$ cat config.mk
export PLATFORM = asap7
export DESIGN_NAME = fetch_pc_unit
export DESIGN_NICKNAME = d
export VERILOG_FILES = /design/src/rtl/fetch_pc_unit.sv
export SDC_FILE = /design/constraint.sdc
export NUM_CORES = 1
export LEC_CHECK = 0
export BUFFER_PORTS_ARGS = -buffer_cell BUFx2_ASAP7_75t_R
export CAP_MARGIN = 20
export CORE_MARGIN = 1.5
export CORE_UTILIZATION = 57
export CORNER = TC
export DETAILED_ROUTE_END_ITERATION = 8
export GPL_ROUTABILITY_DRIVEN = 0
export PLACE_DENSITY = 0.84
export SYNTH_ARGS = -nofsm -noshare
export SYNTH_HDL_FRONTEND = slang
export SYNTH_SLANG_ARGS = --single-unit
$ cat constraint.sdc
# times in ps, capacitances in fF
create_clock -name clk -period 560 [get_ports clk]
set_clock_uncertainty 5 [all_clocks]
set_input_delay 140 -clock clk [delete_from_list [all_inputs] [get_ports clk]]
set_output_delay 140 -clock clk [all_outputs]
set_load 1 [all_outputs]
$ cat src/rtl/fetch_pc_unit.sv
// Fetch-stage PC and IF/ID pipeline register for the five-stage MIPS core.
// Resolves decode-stage redirects (one delay slot) and flags misaligned targets.
module fetch_pc_unit #(
  parameter logic [31:0] RESET_PC = 32'h0000_3000,
  parameter logic [31:0] NOP_WORD = 32'h0000_0000
) (
  input  logic        clk,
  input  logic        reset,
  input  logic        stall,
  input  logic [1:0]  mpcf,
  input  logic [2:0]  npc_sel,
  input  logic [31:0] rd1,
  input  logic [31:0] imem_rdata,
  output logic [31:0] imem_addr,
  output logic [31:0] pc_f,
  output logic [31:0] ir_d,
  output logic [31:0] pc_d,
  output logic [31:0] pc8_d,
  output logic        adel
);

  localparam logic [1:0] PC_NPC = 2'b01;
  localparam logic [1:0] PC_RD1 = 2'b10;

  localparam logic [2:0] NPC_BEQ = 3'b001;
  localparam logic [2:0] NPC_JAL = 3'b010;
  localparam logic [2:0] NPC_JR  = 3'b011;
  localparam logic [2:0] NPC_J   = 3'b100;

  logic [31:0] pc_f_q, pc_f_d;
  logic [31:0] ir_d_q, ir_d_d;
  logic [31:0] pc_d_q, pc_d_d;
  logic        adel_q, adel_d;

  logic [31:0] pc4;
  logic [31:0] beq_target;
  logic [31:0] j_target;
  logic [31:0] target;
  logic        redirect;

  // Targets come from the branch sitting in D, not from the instruction in F.
  always_comb begin
    pc4        = pc_d_q + 32'd4;
    beq_target = pc4 + {{14{ir_d_q[15]}}, ir_d_q[15:0], 2'b00};
    j_target   = {pc4[31:28], ir_d_q[25:0], 2'b00};
  end

  always_comb begin
    redirect = 1'b0;
    target   = pc_f_q + 32'd4;
    if (mpcf == PC_RD1) begin
      redirect = 1'b1;
      target   = rd1;
    end else if (mpcf == PC_NPC) begin
      case (npc_sel)
        NPC_BEQ: begin
          redirect = 1'b1;
          target   = beq_target;
        end
        NPC_JAL, NPC_J: begin
          redirect = 1'b1;
          target   = j_target;
        end
        NPC_JR: begin
          redirect = 1'b1;
          target   = rd1;
        end
        default: begin
          redirect = 1'b0;
          target   = pc_f_q + 32'd4;
        end
      endcase
    end
  end

  // A stalled edge holds everything, which also drops the redirect until decode re-presents it.
  always_comb begin
    pc_f_d = pc_f_q;
    ir_d_d = ir_d_q;
    pc_d_d = pc_d_q;
    adel_d = adel_q;
    if (!stall) begin
      pc_f_d = {target[31:2], 2'b00};
      ir_d_d = imem_rdata;
      pc_d_d = pc_f_q;
      if (redirect && (target[1:0] != 2'b00)) begin
        adel_d = 1'b1;
      end
    end
  end

  always_ff @(posedge clk) begin
    if (!reset) begin
      pc_f_q <= RESET_PC;
      ir_d_q <= NOP_WORD;
      pc_d_q <= RESET_PC - 32'd4;
      adel_q <= 1'b0;
    end else begin
      pc_f_q <= pc_f_d;
      ir_d_q <= ir_d_d;
      pc_d_q <= pc_d_d;
      adel_q <= adel_d;
    end
  end

  assign pc_f      = pc_f_q;
  assign imem_addr = pc_f_q;
  assign ir_d      = ir_d_q;
  assign pc_d      = pc_d_q;
  assign pc8_d     = pc_d_q + 32'd8;
  assign adel      = adel_q;

endmodule
==> results.toml, run 1 <==
[drt]
wl_m4_um = 539
via_per_inst = 8.26
firstDrtPassIters = 5
dr_wl_m3_um = 1730
route.detailed.drc = 0
wl_per_cell_um = 2.56
initialDrtViolationCount = 398
via_count = 11700
wl_m2_um = 1160
ant_nets = 0
wirelength_um = 3620

[synthesis]
yosysWarnings = 1
ys_seq_elements = 93
synthCells = 1131
synthesis.area_um2 = 132
synth-seq-area-share = 0.205
synthDistinctLibCells = 41
synth_area_per_cell_um2 = 0.117

[clocking]
cts_hold_buf = 0
root_buffer = "BUFx4"
cts_tree = "done"
clock_latency_ps = 69
cts.sinks = 93
clk_path_buf_depth = 2
clk_pin_slew_ps = 33
htreeDepth = 3
cts_buffers = 9

[power_and_ir_drop]
power.density_nw_per_um2 = 4180
finalPower_uw = 627
leakage_uw = 0.133
vdd_ir_drop_max_uv = 1580

[timing]
holdWs_ps = 63.5
hold_viol = 0
worst_slew_pin_slew_ps = 276
fin_crit_ps = 557
maxSlewHeadroom = 0.137
rsz0062_at_grt = "true"
finalSetupViolations = 0
fin_crit_sh = 0.994
fmaxAchievable_ghz = 1.80
finalMaxSlewViolations = 0

[worst_setup_path]
crit_type = "reg -> out"
worstPathCellList = "BUFx6f > OR4x1 > BUFx3 > OR3x1 > OR3x2 > OR4x1 > XNOR2x2 > BUFx3"
end_kind = "output port"
critPathSlowestCell = "DFFHQNx1"
crit_path_start_kind = "register"
slowest_delay_ps = 62
crit_family = "simple AND/OR/NAND/NOR gates"
required_ps = 415
crit_fanout = 6
cp.arrival_ps = 412
cp_num_buf_inv = 3

[run_status]
status = "finished, final reports clean"

[placed_design]
dp_hpwl_um = 2790
dpl_cell_area_um2 = 146
port_buffers = 224

[final_layout]
drive_gt1_frac = 0.513
nets = 1375
design_area_um2 = 150
layout.cells.most_common = "BUFx2"
diodes = 0
synthToLayoutAreaGrowth_pct = 13.4
layout_common_cells = "221 x BUFx2, 114 x INVx1, 93 x DFFHQNx1"
post-route-util = 0.666

[floorplan]
rows = 55
die_w_um = 18.2
die_area_um2 = 332
start_util = 0.587
die_h_um = 18.2
coreArea_um2 = 225
ios = 233

[grt]
overflow = 0
grt_pass1_vias = 10200
grt_max_degree = 116
grt_usage = 0.127
grt_pass1_wl_um = 5380

[job]
maxCapViolations = 0

[hold_path]
hold_path.class = "reg -> reg"
[flip-flops by register name (all words and copies together), names as in the netlist]
name / flops
adel: 1
imem_addr: 30
ir_d: 32
pc_d: 30
[stage by stage]
stage | TNS [ps] | setup slack, ps | instances
finish | 0 | 3.21 | 1416
global route | -3.76 | -2.03 | 1416
CTS | 0 | 0.0447 | 1400
detailed placement | 0 | 26.5 | 1382
global placement | 0 | 32.0 | 1382
floorplan | 0 | 48.4 | 1138
[worst min-delay path, cell delays in order, from the launching register on]
cell and delay (ps):
DFFHQNx1 53, INVx1 10, OA21x2 23
[repair_timing]
action,4_1_cts,5_1_grt
setup buffers,3,16
resized for setup,5,3
endpoints found under the setup margin,6,4
pin swaps,2,5
[report_power, final]
group	internal (uW)	total (uW)	switching, uW	leakage [uW]
clock network	45.5	123	77.2	0.00215
registers	210	225	14.3	0.0210
logic	148	279	131	0.109
total	404	627	223	0.133
[final timing paths]
kind                         from                          to  slack, ps  cells after the start
min             adel$_SDFFE_PN0P_           adel$_SDFFE_PN0P_         63                      2
min reg2reg     adel$_SDFFE_PN0P_           adel$_SDFFE_PN0P_         63                      2
max reg2reg  pc_d[3]$_SDFFE_PN1N_  imem_addr[31]$_SDFFE_PN0N_         17                     12
max          pc_d[3]$_SDFFE_PN1N_                   pc8_d[31]          3                      8
[cell families (layout without fill, tap and decap cells)]
logic type | count (synthesis) | after routing | synth area share
AO/OA/AOI/OAI | 352 | 352 | 0.322
XOR/XNOR | 101 | 101 | 0.123
adder cells (fa/ha/maj) | 5 | 5 | 0.00551
buffers and inverters | 241 | 409 | 0.108
flip-flops | 93 | 93 | 0.205
other | 1 | 8 | 0.000331
AND/OR/NAND/NOR | 338 | 338 | 0.237
[cells in the mapped netlist]
library cell | n | area [um^2]
OA31x2 | 7 | 1.53
AOI21x1 | 16 | 1.87
OA33x2 | 1 | 0.146
NOR2x1 | 34 | 2.97
INVx1 | 115 | 5.03
OR2x2 | 57 | 4.99
DFFHQNx1 | 93 | 27.1
OAI22x1 | 2 | 0.292
NAND2x1 | 61 | 5.34
AO221x1 | 38 | 5.54
AO31x2 | 8 | 1.87
AND3x1 | 21 | 1.84
OR5x1 | 10 | 1.17
AO211x2 | 2 | 0.467
AOI211x1 | 2 | 0.350
NAND3x1 | 3 | 0.481
AO21x1 | 68 | 5.95
TIELOx1 | 1 | 0.0437
XOR2x2 | 20 | 3.21
BUFx2 | 123 | 8.97
OAI21x1 | 22 | 2.57
AO32x1 | 34 | 3.97
AO222x2 | 9 | 1.57
AND4x1 | 10 | 1.02
BUFx3 | 3 | 0.262
AND2x2 | 52 | 4.55
MAJx2 | 4 | 0.525
AO22x2 | 1 | 0.146
AND5x1 | 1 | 0.117
AO22x1 | 4 | 0.525
FAx1 | 1 | 0.204
XNOR2x2 | 80 | 12.8
OR3x1 | 52 | 4.55
AOI221x1 | 4 | 0.816
AOI22x1 | 3 | 0.437
XNOR2x1 | 1 | 0.175
OA211x2 | 72 | 8.40
OR4x1 | 28 | 2.86
OA22x2 | 2 | 0.292
NOR3x1 | 9 | 1.44
OA21x2 | 57 | 5.82
[final cells by class]
class / instances / area [um^2]
Tap cell: 110 / 3.21
Timing Repair Buffer: 279 / 21.5
Multi-Input combinational cell: 796 / 90.8
Sequential cell: 93 / 27.1
Fill cell: 1213 / 75.3
Inverter: 115 / 5.04
Tie cell: 8 / 0.350
Clock inverter: 4 / 0.700
Clock buffer: 11 / 1.24
[metal layers]
metal	up-vias	part of all wire	track usage
M1	4318	-	-
M2	6154	0.32	0.282
M3	1049	0.48	0.257
M4	169	0.15	0.0379
M5	2	0.052	0.0379
M6	0	0.00028	0
M7	-	0	0
No activity file was read; power rests on OpenSTA's default activity.
==> run 2: changes to the inputs <==
--- a/config.mk
+++ b/config.mk
@@ -7,12 +7,14 @@
 export LEC_CHECK = 0
 export BUFFER_PORTS_ARGS = -buffer_cell BUFx2_ASAP7_75t_R
 export CAP_MARGIN = 20
+export CELL_PAD_IN_SITES_DETAIL_PLACEMENT = 1
+export CELL_PAD_IN_SITES_GLOBAL_PLACEMENT = 2
 export CORE_MARGIN = 1.5
-export CORE_UTILIZATION = 57
+export CORE_UTILIZATION = 35
 export CORNER = TC
 export DETAILED_ROUTE_END_ITERATION = 8
 export GPL_ROUTABILITY_DRIVEN = 0
-export PLACE_DENSITY = 0.84
+export PLACE_DENSITY_LB_ADDON = 0.1
 export SYNTH_ARGS = -nofsm -noshare
 export SYNTH_HDL_FRONTEND = slang
 export SYNTH_SLANG_ARGS = --single-unit
==> constraint.sdc (replaced) <==
# times in ps, capacitances in fF
create_clock -name clk -period 570 [get_ports clk]
set_clock_uncertainty 5 [all_clocks]
set_input_delay 142.5 -clock clk [delete_from_list [all_inputs] [get_ports clk]]
set_output_delay 142.5 -clock clk [all_outputs]
set_load 1 [all_outputs]
==> results.toml, run 2 (synthesis gave the netlist of run 1 again) <==
[run_status]
status = "finished, final reports clean"

[hold_path]
hold_path.class = "reg -> reg"
worstHoldPathCells = 2

[placed_design]
port_buffers = 224
dpl.cell_count = 1413
pre_cts_ws_ps = 40.6
dp_hpwl_um = 3500

[worst_setup_path]
crit_family = "simple AND/OR/NAND/NOR gates"
required_ps = 423
critPathSlowestCell = "DFFHQNx1"
reg2reg_slack_ps = 31
ff2ff_path_depth = 11
crit_type = "reg -> out"
end_kind = "output port"
cp.arrival_ps = 414
cp_num_buf_inv = 3
cp.depth = 8
worstPathCellList = "OR4x1 > BUFx3 > OR3x1 > OR3x1 > BUFx3 > OR3x1 > AND2x2 > BUFx3"
crit_path_start_kind = "register"
crit_fanout = 8
slowest_delay_ps = 69

[drt]
initialDrtViolationCount = 261
route.detailed.drc = 0
via_per_inst = 8.03
wirelength_um = 4550
firstDrtPassIters = 4
via_count = 11600
wl_per_cell_um = 3.16
ant_nets = 0

[floorplan]
die_w_um = 22.4
coreArea_um2 = 372
start_util = 0.356
rows = 71
die_area_um2 = 503
ios = 233
die_h_um = 22.4

[final_layout]
nFillCells = 2443
multiInputGateArea_um2 = 91.0
instances_no_fill = 1440
layout_common_cells = "222 x BUFx2, 114 x INVx1, 92 x DFFHQNx1"
nets = 1366
drive_gt1_frac = 0.510
layout.cells.most_common = "BUFx2"
diodes = 0
largest_reg_flops = 32
synthToLayoutAreaGrowth_pct = 13.5
seq_area_um2 = 27.1
post-route-util = 0.404

[timing]
maxSlewHeadroom = 0.276
rsz0062_at_grt = "true"
fin_crit_sh = 0.986
fin_crit_ps = 562
holdWs_ps = 63.0
finalMaxSlewViolations = 0
worst_slew_pin_slew_ps = 232
hold_viol = 0
fin_ws_ps = 8.21
fmaxAchievable_ghz = 1.78
finalSetupViolations = 0

[clocking]
cts_hold_buf = 0
cts.sinks = 93
clk_path_buf_depth = 2
root_buffer = "BUFx4"
clock_latency_ps = 72
cts_buffers = 9
clk_pin_slew_ps = 31
cts_tree = "done"
htreeDepth = 3

[grt]
grt_pass1_wl_um = 6590
grt_usage = 0.105
overflow = 0
grt_max_degree = 116
grt_pass1_vias = 10700

[job]
maxCapViolations = 0

[power_and_ir_drop]
vdd_ir_drop_max_uv = 1380
leakage_uw = 0.131
power.density_nw_per_um2 = 4130
finalPower_uw = 620
run 2: changes by cell type in the layout (fill, tap and decap cells not counted), sizes merged:
cell / delta
INV: -1
CKINVDC: -1
BUF: -6
run 2: where the power goes:
| group | internal (uW) | switching [uW] |
|---|---|---|
| sequential | 207 | 15.4 |
| combinational | 144 | 131 |
| clock | 47.6 | 74.6 |
| total | 398 | 221 |
run 2: per-stage QoR:
step / TNS, ps / cell area (um^2)
floorplan: 0 / 133
global placement: 0 / 147
detailed placement: 0 / 147
CTS: -11.4 / 150
global route: -10.2 / 150
finish: 0 / 150
run 2: worst paths after layout:
check | from | end
worst min-delay path | adel$_SDFFE_PN0P_ | adel$_SDFFE_PN0P_
worst min register to register | adel$_SDFFE_PN0P_ | adel$_SDFFE_PN0P_
worst max-delay path | pc_d[8]$_SDFFE_PN1N_ | pc8_d[27]
worst max register to register | pc_d[5]$_SDFFE_PN1N_ | imem_addr[31]$_SDFFE_PN0N_
run 2: tightest hold or removal path, cell delays in order, from the launching register on:
cell and delay (ps):
DFFHQNx1 53, INVx1 10, OA21x2 23
run 2: layout make-up:
cell class	instances	area share
timing repair buffer	270	0.138
inverter	115	0.0336
clock buffer	14	0.0100
clock inverter	2	0.00117
multi-input combinational	796	0.606
tie	8	0.00233
sequential	93	0.181
tap	142	0.0276
run 2: timing repair:
item / in CTS / in global routing
endpoints found under the setup margin: 9 / 8
setup buffers: 8 / 6
cloned: 0 / 0
pin swaps: 5 / 5
resized for setup: 11 / 2
endpoints found under the hold margin: 0 / 0
run 2: per-layer routing:
layer	wire length, um	GRT usage	vias to the layer above	share of wire
M1	-	-	4302	-
M2	1820	0.235	6468	0.40
M6	0	0	0	0
M3	2210	0.214	646	0.49
M5	189	0.0316	0	0.042
M4	324	0.0292	153	0.071
M7	0	0	-	0
==> run 3: changes to the inputs <==
==> constraint.sdc (replaced) <==
# times in ps, capacitances in fF
create_clock -name clk -period 570 [get_ports clk]
set_clock_uncertainty 5 [all_clocks]
set_input_delay 0 -clock clk [delete_from_list [all_inputs] [get_ports clk]]
set_output_delay 0 -clock clk [all_outputs]
set_load 1 [all_outputs]
==> results.toml, run 3 (synthesis gave the netlist of run 1 again) <==
[run_status]
status = "finished, final reports clean"

[hold_path]
worstHoldPathCells = 5
hold_path.class = "in -> reg"
min-delay-start = "rd1[21]"
min_to = "imem_addr[21]$_SDFFE_PN0N_"

[placed_design]
dpl.cell_count = 1410
dpl_cell_area_um2 = 147
port_buffers = 224
dp_hpwl_um = 3490

[drt]
via_per_inst = 7.76
initialDrtViolationCount = 224
ant_nets = 0
wl_per_cell_um = 2.97
via_count = 12300
firstDrtPassIters = 4
wirelength_um = 4690
route.detailed.drc = 0

[job]
maxCapViolations = 0

[final_layout]
instances_no_fill = 1581
layout.cells.most_common = "BUFx2"
nFillCells = 2607
design_area_um2 = 161
synthToLayoutAreaGrowth_pct = 21.4
largest_reg_flops = 32
multiInputGateArea_um2 = 90.8
diodes = 0
drive_gt1_frac = 0.556
nets = 1508
layout_common_cells = "379 x BUFx2, 114 x INVx1, 93 x DFFHQNx1"
seq_area_um2 = 27.1

[timing]
hold_viol = 0
fmaxAchievable_ghz = 1.85
holdWs_ps = 3.46
fin_crit_ps = 541
maxSlewHeadroom = 0.289
fin_crit_sh = 0.949
worst_slew_pin_slew_ps = 228
finalMaxSlewViolations = 0
final.setup.tns_ps = 0
finalSetupViolations = 0
rsz0062_at_grt = "false"

[worst_setup_path]
worstReg2RegEnd = "imem_addr[20]$_SDFFE_PN0N_"
worstPathCellList = "BUFx3 > OR4x1 > OR5x1 > OA21x2 > OR3x1 > AND4x1 > OA211x2 > AOI21x1 > AND2x2 > XNOR2x2 > AO32x1 > AO21x1 > BUFx2 > BUFx2"
cp.arrival_ps = 611
slowest_delay_ps = 72
crit_path_start_kind = "register"
r2r-start = "pc_d[3]$_SDFFE_PN1N_"
reg2reg_slack_ps = 29
crit_type = "reg -> reg"
required_ps = 640
ff2ff_path_depth = 14
end_kind = "register"
cp_num_buf_inv = 3
crit_family = "simple AND/OR/NAND/NOR gates"
crit_fanout = 14
critPathSlowestCell = "OR5x1"
cp_common_cell = "BUFx2"

[power_and_ir_drop]
vdd_ir_drop_max_uv = 1400
leakage_uw = 0.141
comb_power_share = 0.437
p_sw_uw = 230
finalPower_uw = 669
pwr-share-seq = 0.332
power.density_nw_per_um2 = 4170
power.internal_uw = 439
switching_share = 0.344
power_frac_clock = 0.232

[floorplan]
die_area_um2 = 503
start_util = 0.356
die_w_um = 22.4
coreArea_um2 = 372
rows = 71
die_h_um = 22.4
ios = 233

[grt]
overflow = 0
grt_max_degree = 61
grt_usage = 0.109
grt_pass1_vias = 11500
grt_pass1_wl_um = 6830

[clocking]
clk_path_buf_depth = 2
cts_buffers = 9
htreeDepth = 3
cts.repair.resized = 0
cts.sinks = 93
clk_pin_slew_ps = 33
cts_hold_buf = 144
post-cts-setup-buffers = 0
root_buffer = "BUFx4"
clock_latency_ps = 72
cts_tree = "done"
run 3: metrics by stage:
stage / utilization / setup slack, ps
floorplan: - / 58.4
global placement: 0.395 / 51.4
detailed placement: 0.395 / 42.3
CTS: 0.430 / 30.7
global route: 0.432 / 13.1
finish: 0.432 / 28.8
run 3: how the worst max path moves through the flow:
stage	startpoint	endpoint	slack (ps)	cells after the start
2_1_floorplan	pc_d[6]$_SDFFE_PN1N_	imem_addr[25]$_SDFFE_PN0N_	58	12
3_3_place_gp	imem_addr[6]$_SDFFE_PN0N_	imem_addr[31]$_SDFFE_PN0N_	51	11
3_5_place_dp	imem_addr[6]$_SDFFE_PN0N_	imem_addr[31]$_SDFFE_PN0N_	42	11
4_1_cts	pc_d[3]$_SDFFE_PN1N_	imem_addr[20]$_SDFFE_PN0N_	31	14
5_1_grt	pc_d[3]$_SDFFE_PN1N_	imem_addr[20]$_SDFFE_PN0N_	13	14
6_report	pc_d[3]$_SDFFE_PN1N_	imem_addr[20]$_SDFFE_PN0N_	29	14
run 3: area by class of cell:
type | instances | share of cell area
tap | 142 | 0.0258
clock inverter | 2 | 0.00245
multi-input combinational | 796 | 0.566
tie | 8 | 0.00218
inverter | 115 | 0.0314
clock buffer | 13 | 0.0132
sequential | 93 | 0.169
timing repair buffer | 412 | 0.190
run 3: worst register-to-register path: stages, from the launching register on:
cell	delay [ps]
DFFHQNx1	58
BUFx3	36
OR4x1	55
OR5x1	73
OA21x2	35
OR3x1	38
AND4x1	31
OA211x2	46
AOI21x1	20
AND2x2	24
XNOR2x2	36
AO32x1	30
AO21x1	21
BUFx2	18
BUFx2	17
run 3: routing by layer:
metal / global-route usage / wire length, um / vias to the layer above
M2: 0.244 / 1880 / 6896
M7: 0 / 0 / -
M5: 0.0260 / 164 / 0
M1: - / - / 4584
M4: 0.0283 / 330 / 169
M3: 0.227 / 2310 / 626
M6: 0 / 0 / 0
run 3: power groups by stage:
stage	Sequential [uW]	Clock (uW)	Combinational, uW
final	222	155	292
after global routing	223	163	307
after CTS	222	157	293
after detailed placement	230	0	274
after global placement	230	0	275
after floorplan	225	0	218
